### config.mk
export PLATFORM = ihp-sg13g2
export DESIGN_NAME = dmc_dma_fetch
export DESIGN_NICKNAME = d
export VERILOG_FILES = /design/src/rtl/dmc_dma_fetch.sv
export SDC_FILE = /design/constraint.sdc
export NUM_CORES = 1
export LEC_CHECK = 0
export BUFFER_PORTS_ARGS = -buffer_cell sg13g2_buf_2
export CAP_MARGIN = 40
export CORE_ASPECT_RATIO = 0.6
export CORE_UTILIZATION = 58
export CTS_BUF_LIST = sg13g2_buf_8 sg13g2_buf_16
export DETAILED_ROUTE_END_ITERATION = 8
export PLACE_DENSITY = 0.82
export SETUP_SLACK_MARGIN = 0.1
export SKIP_LAST_GASP = 1
export SLEW_MARGIN = 10
export SYNTH_ARGS = -nofsm -noshare
export SYNTH_HDL_FRONTEND = slang
export SYNTH_SLANG_ARGS = --single-unit
### constraint.sdc
create_clock -name ACLK1 -period 2.1 [get_ports ACLK1]
set_input_delay 0.525 -clock ACLK1 [delete_from_list [all_inputs] [get_ports ACLK1]]
set_output_delay 0.525 -clock ACLK1 [all_outputs]
set_load 0.02 [all_outputs]
### src/rtl/dmc_dma_fetch.sv
// ---------------------------------------------------------------------------
// dmc_dma_fetch
//   DMC sample-fetch controller. Holds the sample address/length counters and
//   steals CPU cycles to fetch one sample byte each time the DMC output unit
//   reports an empty buffer. Drives the DMA arbiter (RUNDMC, n_DMCAB, DMCRDY,
//   DMC_Addr). One ACLK1 rising edge is one CPU cycle.
//
//   Optional feature macro: DMC_IRQ_EN
//     defined   : dmc_irq sets when the final byte is fetched with loop=0 and
//                 IRQ enable=1; cleared by any W4015 write or W4010 DB[7]=0.
//     undefined : dmc_irq is constant 0, W4010 DB[7] is ignored.
//
// Ports
//   ACLK1        in   clock, one rising edge per CPU cycle
//   n_RES        in   asynchronous active-low reset
//   W4010        in   write strobe: DB[7]=IRQ enable, DB[6]=loop
//   W4012        in   write strobe: sample address value
//   W4013        in   write strobe: sample length value
//   W4015        in   write strobe: DB[4]=DMC enable
//   DB[7:0]      in   data bus (register writes and fetched sample)
//   RnW          in   CPU cycle type, 1 = read (halt only lands on a read)
//   buf_empty    in   sample buffer empty (fetch request level)
//   RUNDMC       out  DMC DMA in progress
//   n_DMCAB      out  0 = DMC owns the address bus this cycle
//   DMCRDY       out  0 = hold the CPU
//   DMC_Addr     out  current sample address
//   sample_data  out  last fetched byte
//   sample_valid out  one-cycle pulse, sample_data is new
//   dmc_active   out  remaining length != 0
//   dmc_irq      out  DMC interrupt
// ---------------------------------------------------------------------------
module dmc_dma_fetch #(
    parameter logic [15:0] ADDR_BASE    = 16'hC000,
    parameter int          LEN_STEP     = 16,
    parameter int          ALIGN_CYCLES = 1
) (
    input  logic        ACLK1,
    input  logic        n_RES,
    input  logic        W4010,
    input  logic        W4012,
    input  logic        W4013,
    input  logic        W4015,
    input  logic [7:0]  DB,
    input  logic        RnW,
    input  logic        buf_empty,
    output logic        RUNDMC,
    output logic        n_DMCAB,
    output logic        DMCRDY,
    output logic [15:0] DMC_Addr,
    output logic [7:0]  sample_data,
    output logic        sample_valid,
    output logic        dmc_active,
    output logic        dmc_irq
);

    typedef enum logic [1:0] {S_IDLE, S_HALT, S_ALIGN, S_FETCH} state_t;

    localparam logic [1:0]  ALIGN_LAST = (ALIGN_CYCLES > 0) ? 2'(ALIGN_CYCLES - 1) : 2'd0;
    localparam logic [15:0] LEN_STEP_W = 16'(LEN_STEP);

    state_t      state_q, state_d;
    logic [1:0]  align_cnt_q, align_cnt_d;
    logic [15:0] addr_q, addr_d;
    logic [15:0] len_q, len_d;
    logic [7:0]  sdata_q, sdata_d;
    logic        svalid_q, svalid_d;
    logic        irq_q, irq_d;
    logic        loop_q;
    logic        irq_en_q;
    logic [7:0]  reg_addr_q;
    logic [7:0]  reg_len_q;

    logic [15:0] addr_inc;
    logic [15:0] reload_addr;
    logic [15:0] reload_len;
    logic        disable_wr;

    // Sample space lives in $8000-$FFFF: the increment wraps into $8000.
    assign addr_inc    = (addr_q == 16'hFFFF) ? 16'h8000 : addr_q + 16'd1;
    assign reload_addr = ADDR_BASE + 16'({reg_addr_q, 6'b0});
    assign reload_len  = 16'(reg_len_q * LEN_STEP_W) + 16'd1;
    assign disable_wr  = W4015 && !DB[4];

    // ------------------------------------------------------------------ FSM
    always_ff @(posedge ACLK1 or negedge n_RES) begin
        if (!n_RES) begin
            state_q     <= S_IDLE;
            align_cnt_q <= 2'd0;
        end else begin
            state_q     <= state_d;
            align_cnt_q <= align_cnt_d;
        end
    end

    always_comb begin
        state_d     = state_q;
        align_cnt_d = align_cnt_q;
        RUNDMC      = 1'b0;
        n_DMCAB     = 1'b1;
        DMCRDY      = 1'b1;
        case (state_q)
            S_IDLE: begin
                // The pending-valid term keeps the buffer-empty level from
                // re-requesting before the output unit has seen the byte.
                if (buf_empty && (len_q != 16'd0) && !svalid_q)
                    state_d = S_HALT;
            end
            S_HALT: begin
                RUNDMC = 1'b1;
                DMCRDY = 1'b0;
                // A disable before the halt has landed drops the request;
                // once past HALT the fetch always completes.
                if (disable_wr || (len_q == 16'd0)) begin
                    state_d = S_IDLE;
                end else if (RnW) begin
                    if (ALIGN_CYCLES == 0) begin
                        state_d = S_FETCH;
                    end else begin
                        state_d     = S_ALIGN;
                        align_cnt_d = ALIGN_LAST;
                    end
                end
            end
            S_ALIGN: begin
                RUNDMC = 1'b1;
                DMCRDY = 1'b0;
                if (align_cnt_q == 2'd0) state_d = S_FETCH;
                else                     align_cnt_d = align_cnt_q - 2'd1;
            end
            S_FETCH: begin
                RUNDMC  = 1'b1;
                DMCRDY  = 1'b0;
                n_DMCAB = 1'b0;
                state_d = S_IDLE;
            end
            default: state_d = S_IDLE;
        endcase
    end

    // ------------------------------------------------------------- datapath
    always_comb begin
        addr_d   = addr_q;
        len_d    = len_q;
        sdata_d  = sdata_q;
        svalid_d = 1'b0;
        irq_d    = irq_q;

        if (state_q == S_FETCH) begin
            sdata_d  = DB;
            svalid_d = 1'b1;
            addr_d   = addr_inc;
            // Length may already be 0 if the DMC was disabled after HALT.
            if (len_q != 16'd0) len_d = len_q - 16'd1;
            if (len_q == 16'd1) begin
                if (loop_q) begin
                    // A same-cycle W4015 write overrides the loop reload.
                    if (!W4015) begin
                        addr_d = reload_addr;
                        len_d  = reload_len;
                    end
                end else if (irq_en_q) begin
                    irq_d = 1'b1;
                end
            end
        end

        if (W4015) begin
            irq_d = 1'b0;
            if (!DB[4]) begin
                len_d = 16'd0;
            end else if (len_d == 16'd0) begin
                addr_d = reload_addr;
                len_d  = reload_len;
            end
        end

        if (W4010 && !DB[7]) irq_d = 1'b0;
    end

    always_ff @(posedge ACLK1 or negedge n_RES) begin
        if (!n_RES) begin
            addr_q   <= ADDR_BASE;
            len_q    <= 16'd0;
            sdata_q  <= 8'd0;
            svalid_q <= 1'b0;
            irq_q    <= 1'b0;
        end else begin
            addr_q   <= addr_d;
            len_q    <= len_d;
            sdata_q  <= sdata_d;
            svalid_q <= svalid_d;
            irq_q    <= irq_d;
        end
    end

    // Stored register values, consumed only at the next reload.
    always_ff @(posedge ACLK1 or negedge n_RES) begin
        if (!n_RES) begin
            loop_q     <= 1'b0;
            irq_en_q   <= 1'b0;
            reg_addr_q <= 8'd0;
            reg_len_q  <= 8'd0;
        end else begin
            if (W4010) begin
                loop_q <= DB[6];
`ifdef DMC_IRQ_EN
                irq_en_q <= DB[7];
`else
                irq_en_q <= 1'b0;
`endif
            end
            if (W4012) reg_addr_q <= DB;
            if (W4013) reg_len_q  <= DB;
        end
    end

    assign DMC_Addr     = addr_q;
    assign sample_data  = sdata_q;
    assign sample_valid = svalid_q;
    assign dmc_active   = (len_q != 16'd0);
`ifdef DMC_IRQ_EN
    assign dmc_irq      = irq_q;
`else
    assign dmc_irq      = 1'b0;
`endif

endmodule

==> results_dict.tcl, run 1 <==
set metrics [dict create \
    htree_levels 4 \
    fin_util_pct 74.7 \
    path_cells "or3_1 > nor4_2 > buf_2 > nand2_1 > nor2_2 > inv_1 > buf_2" \
    post_route_cells_drive_above_1_share_pct 17.2 \
    slew_violations 0 \
    fmax_mhz 523 \
    ys_ff_latch 62 \
    rr_endpoint "DMC_Addr[12]" \
    vias 3070 \
    root_buffer "buf_8" \
    cts_buffer_depth 2 \
    p_clk_share_pct 28.6 \
    antenna_found_initial 0 \
    avgSynthCellArea_sq_um 16.5 \
    tightest_slew_ps 298 \
    endpoint_kind "primary output" \
    synth-seq-area-share_pct 50.3 \
    clock_latency_ps 290 \
    synth-compound-area-share_pct 14.0 \
    cp-startpoint "len_q[13]" \
    comb_power_share_pct 30.3 \
    netlist_top_cells_area "dfrbpq_1 50%, mux2_1 6.6%, o21ai_1 5.3%, nand2_1 4.2%, nor2_1 4.0%" \
    path_buf_inv 3 \
    drv_fanout 1 \
    start_util_pct 60.9 \
    vias_per_cell 6.78 \
    layout_min_cycle_time_ps 1910 \
    yosys.area_share.simple_pct 23.4 \
    synth-xor-area-share_pct 1.20 \
    ir_drop_uv 15300 \
    maxCapViolCount 0 \
    firstDrtPassIters 4 \
    critPathTopFamily "simple AND/OR/NAND/NOR gates" \
    violations "fanout limit" \
    drc 0 \
    synth_cell_types 34 \
    die_y_um 114 \
    synth.cell_area_sq_um 6030 \
    coreArea_sq_um 9910 \
    grt_setup_unrepaired "no" \
    ant_nets 0 \
    synth_top_area_share_pct 50.3 \
    die_w_um 167 \
    synthMuxAreaShare_pct 6.62 \
    final.setup_skew_ps 3.74 \
    cts_buffers 17 \
    worst-path-stages 7 \
    power_density_nw_per_um2 747 \
    num_rows 20 \
    cp-start-kind "flip-flop" \
    synthCells 366 \
    num-nets-final 469 \
    cp.arrival_ps 1390 \
    dieArea_sq_um 19000 \
    grt_pass1_wl_um 19700 \
    grt_max_degree 17 \
    taps 0 \
    place_congestion 0.525 \
    io_pins 46 \
    cts-hold-fix-buffers 0 \
    area_growth_pct 22.6 \
    cp_max_fo 7 \
    intPower_mw 3.89 \
    seq_power_share_pct 41.1 \
    cpMostUsedCell "buf_2" \
    drt-total-wl_um 12400 \
    period_share_pct 91.0 \
    synth_comb_area_leader "simple AND/OR/NAND/NOR gates" \
    synthFlopType "dfrbpq_1" \
    hold_violations 0 \
    syn_nets 382 \
    ys_warn_count 1 \
    endpoint "dmc_active" \
    timing.reg2reg.setup_slack_ps 220 \
    first_global_vias 3075 \
    clock_sinks 62 \
    r2r-start "len_q[13]" \
    sw_frac_of_total_pct 29.6 \
    grt_use_total_pct 9.23 \
    switching_power_mw 1.64 \
    io_buffer_count 44 \
    worstSetupPathType "reg -> out" \
    p_leak_nw 214 \
    required_ps 1570 \
    cpMaxStageDelayCell "dfrbpq_1" \
    finalSetupTns_ps 0 \
    clk_pin_slew_ps 30 \
    cts_tree "built" \
    rr_worst_depth 10 \
    first_iter_violations 221 \
    max-slew-margin-rel_pct 88.1 \
    hold_class "reg -> reg" \
    antenna_cells 0 \
    yosysTopAreaCell "dfrbpq_1" \
    cpPeakStageDelay_ps 230 \
    dp_hpwl_um 8970 \
    status "finished with violations" \
    grt_overflow 0 \
    setup_viol 0 \
    wl_per_cell_um 27.4 \
]
==> worst register-to-register path, delay by kind of cell (launching register included) <==
family / cells / stage delay [ps]
AND/OR/NAND/NOR: 5 / 930
AO/OA/AOI/OAI: 2 / 170
buffers and inverters: 3 / 440
flip-flops: 1 / 230
==> cell families (layout without fill, tap and decap cells) <==
logic type / count (synthesis) / count (layout)
AOI/OAI and AO/OA: 84 / 84
xor gates and xnor gates: 5 / 5
buffers and inverters: 38 / 125
DFF: 62 / 62
muxes: 22 / 22
other: 1 / 1
and+or+nand+nor: 154 / 154
==> power by group through the flow <==
stage | Combinational (mW) | Clock, mW | Sequential, mW
after global placement | 1.51 | 0 | 2.26
after floorplan | 1.00 | 0 | 2.32
final | 1.68 | 1.58 | 2.27
after CTS | 1.58 | 1.59 | 2.26
after global routing | 1.82 | 1.64 | 2.30
after detailed placement | 1.53 | 0 | 2.27
==> how the worst min path moves through the flow <==
stage | from | cells after the start | endpoint
floorplan | align_cnt_q[1] | 2 | align_cnt_q[1]
global placement | sample_data[4] | 2 | sample_data[4]
detailed placement | align_cnt_q[1] | 2 | align_cnt_q[1]
CTS | align_cnt_q[1] | 2 | align_cnt_q[1]
global route | align_cnt_q[1] | 2 | align_cnt_q[1]
finish | align_cnt_q[1] | 2 | align_cnt_q[1]
==> synthesized netlist by cell type, types with 8 or more instances <==
library cell,number
nor4_1,9
nor2_1,33
a221oi_1,8
dfrbpq_1,62
nand2_1,35
mux2_1,22
inv_1,22
or2_1,8
a22oi_1,11
nand2b_1,9
nor2b_1,10
nor3_1,18
buf_1,13
o21ai_1,35
a21oi_1,25
==> repair_timing <==
item / CTS / global route
cloned: 0 / 0
gates resized for setup: 1 / 10
setup endpoints to repair: 1 / 26
pin swaps: 0 / 4
setup buffers: 1 / 5
==> sequential cells by signal (all words and copies together), names as in the netlist <==
name / cells
DMC_Addr: 16
sample_data: 8
state_q: 2
align_cnt_q: 2
sample_valid: 1
reg_len_q: 8
len_q: 16
loop_q: 1
reg_addr_q: 8
==> cell type report <==
cell class / count / area [sq um]
inverters: 22 / 120
clock inverters: 2 / 10.9
flip-flops and latches: 62 / 3040
clock buffers: 17 / 749
repair buffers: 84 / 702
fillers: 414 / 2510
tie cells: 1 / 7.26
multi-input cells: 265 / 2770
==> per-layer routing <==
metal / wire length [um] / track usage [%] / vias to the layer above
Metal1: - / - / 1527
Metal2: 5820 / 22.1 / 1426
Metal3: 6060 / 15.6 / 117
Metal4: 547 / 0.127 / 0
Metal5: 0 / 0 / -
==> placed cells by master, fill, tap and decap left out, types with 2 or more instances in the layout <==
cell type  netlist  final
a21o_1           4      4
a21oi_1         25     25
a221oi_1         8      8
a22oi_1         11     11
and4_1           7      7
buf_1           13     36
buf_16           0     16
buf_2            1     47
dfrbpq_1        62     61
inv_1           22     24
mux2_1          22     22
nand2_1         35     34
nand2_2          1      2
nand2b_1         9      9
nand3_1          5      5
nand3b_1         2      2
nand4_1          3      3
nor2_1          33     30
nor2_2           0      3
nor2b_1         10     10
nor3_1          18     16
nor3_2           0      2
nor4_1           9      8
nor4_2           1      2
o21ai_1         35     35
or2_1            8      8
or3_1            3      3
or4_1            6      6
xnor2_1          4      4
==> per-stage QoR <==
step | setup slack (ps) | hold slack [ps] | cells | cell area (sq um) | total power [mW]
detailed placement | 187 | 280 | 428 | 6540 | 3.80
finish | 189 | 288 | 453 | 7400 | 5.52
CTS | 132 | 289 | 448 | 7310 | 5.43
global route | 97.3 | 308 | 453 | 7400 | 5.76
global placement | 265 | 273 | 428 | 6540 | 3.76
floorplan | 433 | 264 | 366 | 6030 | 3.32
(Power assumes the default switching activity.)
==> run 2, diff against run 1 <==
Settings changed: MAX_ROUTING_LAYER from default to Metal4.
==> run 2 against run 1 <==
  * The run still ends with fanout limit unresolved
  * Fmax grew 0.45%
  * Sequential power about the same
  * Largest cell class unchanged
  * Register-to-register slack is essentially flat
  * Global-route usage increased by 3.8 points
  * Non-clock buffer count did not move
  * Flip-flop and latch count unchanged
  * Power hardly changed
  * Final cell count did not move
  * Critical path depth stayed put
  * Setup slack better by 8.6 ps
==> results_dict.tcl, run 2 (same netlist as run 1, synthesis figures left out) <==
set metrics [dict create \
    status "finished with violations" \
    violations "fanout limit" \
    sw_frac_of_total_pct 29.6 \
    grt_use_total_pct 13.0 \
    tightest_slew_ps 305 \
    clk_pin_slew_ps 30 \
    cts_buffer_depth 2 \
    dieArea_sq_um 19000 \
    hold_class "reg -> reg" \
    switching_power_mw 1.63 \
    htree_levels 4 \
    worstSetupPathType "reg -> out" \
    comb_power_share_pct 30.3 \
    endpoint_kind "primary output" \
    first_global_vias 3087 \
    start_util_pct 60.9 \
    cts_buffers 17 \
    p_leak_nw 214 \
    vias_per_cell 6.74 \
    fmax_mhz 526 \
    wl_per_cell_um 27.5 \
    die_y_um 114 \
    setup_viol 0 \
    dp_hpwl_um 8970 \
    cts-hold-fix-buffers 0 \
    cts_tree "built" \
    layout_min_cycle_time_ps 1900 \
    grt_max_degree 17 \
    clock_sinks 62 \
    ir_drop_uv 15300 \
    ant_nets 0 \
    p_clk_share_pct 28.6 \
    drv_fanout 1 \
    io_buffer_count 44 \
    area_growth_pct 22.6 \
    firstDrtPassIters 5 \
    io_pins 46 \
    clock_latency_ps 290 \
    hold_violations 0 \
    taps 0 \
    vias 3054 \
    grt_setup_unrepaired "no" \
    die_w_um 167 \
    finalSetupTns_ps 0 \
    drc 0 \
    num-nets-final 469 \
    final.setup_skew_ps 4.31 \
    slew_violations 0 \
    holdWs_ps 288 \
    antenna_found_initial 0 \
    intPower_mw 3.89 \
    cp_max_fo 7 \
    final_common_cell "dfrbpq_1" \
    required_ps 1570 \
    mostFrequentLayoutCells "61 x dfrbpq_1, 47 x buf_2, 36 x buf_1, 35 x o21ai_1, 34 x nand2_1" \
    period_share_pct 90.6 \
    num_rows 20 \
    antenna_cells 0 \
    grt_pass1_wl_um 19700 \
    cp.arrival_ps 1380 \
    first_iter_violations 260 \
    power_density_nw_per_um2 746 \
    drt-total-wl_um 12500 \
    seq_power_share_pct 41.1 \
    maxCapViolCount 0 \
    cp-start-kind "flip-flop" \
    max-slew-margin-rel_pct 87.8 \
    place_congestion 0.654 \
    coreArea_sq_um 9910 \
    root_buffer "buf_8" \
    grt_overflow 0 \
    post_route_cells_drive_above_1_share_pct 17.2 \
]
[run 2: cell counts in the layout (fill, tap and decap cells not counted)]
No cell type changed its count.
[run 2: what timing repair did]
item / CTS / global route
gates resized for setup: 1 / 10
setup buffers: 1 / 5
pin swaps: 0 / 4
setup endpoints to repair: 1 / 26
[run 2: metrics by stage]
| step | total power [mW] | setup slack (ps) | cell area, sq um | instances | utilization, % |
|---|---|---|---|---|---|
| after detailed placement | 3.80 | 187 | 6540 | 428 | 66.0 |
| after global routing | 5.76 | 96.2 | 7400 | 453 | 74.7 |
| after CTS | 5.43 | 132 | 7310 | 448 | 73.8 |
| after floorplan | 3.32 | 433 | 6030 | 366 | - |
| final | 5.52 | 197 | 7400 | 453 | 74.7 |
| after global placement | 3.76 | 265 | 6540 | 428 | 66.0 |
[run 2: final timing paths]
check                                    start              to  slack (ps)  cells after the start
worst max register to register      state_q[0]     DMC_Addr[8]         210                      9
min in group asynchronous                n_RES   reg_addr_q[2]         480                      1
worst max-delay path                 len_q[13]      dmc_active         200                      7
max in group asynchronous                n_RES        len_q[8]        1100                      3
worst min register to register  align_cnt_q[1]  align_cnt_q[1]         290                      2
worst min-delay path            align_cnt_q[1]  align_cnt_q[1]         290                      2
[run 2: area by class of cell]
cell class,count,area (sq um)
sequential,62,3040
multi-input combinational,265,2770
fill,414,2510
clock buffer,17,749
timing repair buffer,84,702
inverter,22,120
clock inverter,2,10.9
tie,1,7.26
[run 2: per-layer routing]
| metal | wire length [um] | part of all wire, % | GRT usage [%] |
|---|---|---|---|
| Metal3 | 6050 | 49 | 15.6 |
| Metal2 | 5720 | 46 | 22.1 |
| Metal4 | 685 | 5.5 | 0.127 |
| Metal5 | 0 | 0 | - |
[run 2: power by group through the flow]
stage          Clock (mW)  Sequential [mW]  Combinational (mW)
3_5_place_dp            0             2.27                1.53
2_1_floorplan           0             2.32                1.00
4_1_cts              1.59             2.26                1.58
3_3_place_gp            0             2.26                1.51
5_1_grt              1.64             2.30                1.82
6_report             1.58             2.27                1.67
[run 2: critical path, stage by stage (launching register included)]
cell      delay (ps)
dfrbpq_1         230
or3_1            220
nor4_2           190
buf_2            130
nand2_1           80
nor2_2            90
inv_1             60
buf_2            100
==> run 3, diff against run 2 <==
Settings changed: BUFFER_PORTS_ARGS -buffer_cell sg13g2_buf_2 to -buffer_cell sg13g2_buf_4, SKIP_LAST_GASP 1 to default.
==> run 3 against run 2 <==
  * The flow still finishes with violations (fanout limit)
  * Non-clock buffer count is 3 lower
  * Largest cell class unchanged
  * Highest routed layer unchanged
  * First-iteration DRC count is 5.4% lower
  * Final cell count is 0.66% lower
  * Clock power hardly changed
  * Setup slack worse by 1.7 ps
  * Clock skew hardly changed
  * Clock-buffer cell count stayed put
  * Core utilization is 2.4 points higher
  * Register-to-register slack hardly changed
  * Combinational power is 9.6% higher
==> results_dict.tcl, run 3 (same netlist as run 1, synthesis figures left out) <==
set metrics [dict create \
    ant_nets 0 \
    mostFrequentLayoutCells "62 x dfrbpq_1, 45 x buf_4, 35 x o21ai_1, 33 x nand2_1" \
    die_y_um 114 \
    final_common_cell "dfrbpq_1" \
    coreArea_sq_um 9910 \
    drv_fanout 1 \
    final.setup_skew_ps 4.25 \
    drc 0 \
    dieArea_sq_um 19000 \
    sw_frac_of_total_pct 28.8 \
    cts_buffer_depth 2 \
    grt_setup_unrepaired "no" \
    cp-start-kind "flip-flop" \
    io_buffer_count 44 \
    clk_pin_slew_ps 30 \
    p_clk_share_pct 27.7 \
    ir_drop_uv 10800 \
    switching_power_mw 1.63 \
    antenna_found_initial 0 \
    finalSetupTns_ps 0 \
    num-nets-final 466 \
    grt_overflow 0 \
    clock_sinks 62 \
    start_util_pct 60.9 \
    comb_power_share_pct 32.2 \
    power_density_nw_per_um2 744 \
    htree_levels 4 \
    place_congestion 0.645 \
    endpoint_kind "primary output" \
    vias 3021 \
    setup_viol 0 \
    seq_area_sq_um 3040 \
    multi_input_area_sq_um 2750 \
    io_pins 46 \
    wl_per_cell_um 28.1 \
    holdWs_ps 285 \
    drt-total-wl_um 12700 \
    antenna_cells 0 \
    layout_min_cycle_time_ps 1900 \
    die_w_um 167 \
    max-slew-margin-rel_pct 83.5 \
    slew_violations 0 \
    total_power_mw 5.68 \
    p_leak_nw 208 \
    first_iter_violations 246 \
    area_growth_pct 26.5 \
    hold_class "reg -> reg" \
    maxCapViolCount 0 \
    clock_latency_ps 290 \
    hold_violations 0 \
    period_share_pct 90.7 \
    seq_power_share_pct 40.1 \
    required_ps 1570 \
    cp.arrival_ps 1380 \
    intPower_mw 4.05 \
    violations "fanout limit" \
    num_rows 20 \
    cp_max_fo 8 \
    grt_max_degree 17 \
    grt_use_total_pct 13.3 \
    root_buffer "buf_8" \
    firstDrtPassIters 4 \
    tightest_slew_ps 413 \
    wl_metal3_um 6200 \
    vias_per_cell 6.71 \
    status "finished with violations" \
    dp_hpwl_um 9230 \
    fillers 401 \
    taps 0 \
    drt-metal2-wl_um 5860 \
    place_area_sq_um 6780 \
    worstSetupPathType "reg -> out" \
    fin_area_sq_um 7630 \
    cp-startpoint "len_q[6]" \
    first_global_vias 3054 \
    fmax_mhz 525 \
    r2r-start "len_q[6]" \
    grt_pass1_wl_um 20100 \
    post_route_cells_drive_above_1_share_pct 17.6 \
    min_from "align_cnt_q[1]" \
    cts_buffers 17 \
    fin_util_pct 77.1 \
    cts_tree "built" \
    metal4_length_um 593 \
]
-- run 3: cell types whose count changed in the layout (fill, tap and decap cells not counted) --
cell,previous run,this run
buf_1,36,30
buf_2,47,4
buf_4,1,45
buf_8,1,3
dfrbpq_1,61,62
dfrbpq_2,1,0
nand2_1,34,33
nand2_2,2,3
nor3_1,16,17
nor3_2,2,1
nor4_1,8,9
nor4_2,2,1
-- run 3: timing repair --
item                                    in CTS  in global routing
cloned                                       0                  0
pin swaps                                    0                  3
hold buffers                                 0                  0
setup buffers                                3                  3
hold endpoints to repair                     0                  0
endpoints found under the setup margin       2                 26
resized for setup                            1                 11
-- run 3: layout make-up --
cell class,instances,share of cell area [%]
tie,1,0.0951
clock inverter,2,0.143
sequential,62,39.8
clock buffer,17,9.82
timing repair buffer,81,12.5
inverter,22,1.57
multi-input combinational,265,36.1
-- run 3: power by group through the flow --
stage               Combinational, mW  Sequential (mW)  Clock (mW)
floorplan                        1.00             2.32           0
global placement                 1.61             2.27           0
detailed placement               1.64             2.28           0
CTS                              1.72             2.27        1.59
global route                     1.99             2.31        1.65
finish                           1.83             2.28        1.57
-- run 3: layer usage --
layer	vias up	GRT usage [%]	share of wire (%)
Metal1	1518	-	-
Metal2	1400	23.4	46
Metal3	103	15.7	49
Metal4	0	0	4.7
Metal5	-	-	0
-- run 3: final timing paths --
kind                       cells past startpoint  slack (ps)             end
max                                            7         200      dmc_active
min                                            2         290  align_cnt_q[1]
max reg2reg                                   11         210    DMC_Addr[12]
min reg2reg                                    2         290  align_cnt_q[1]
max in group asynchronous                      3        1130    sample_valid
min in group asynchronous                      1         440  sample_data[0]
-- run 3: critical path, cell delays in order, from the launching register on --
cell      delay (ps)
dfrbpq_1         230
or4_1            270
nor4_2           180
buf_2            140
nand2_2           60
nor2_2            70
inv_1             50
buf_4             90
-- run 3: through the flow --
step	setup slack (ps)	std cells
after floorplan	433	366
after global placement	173	425
after detailed placement	138	425
after CTS	107	447
after global routing	92.2	450
final	196	450
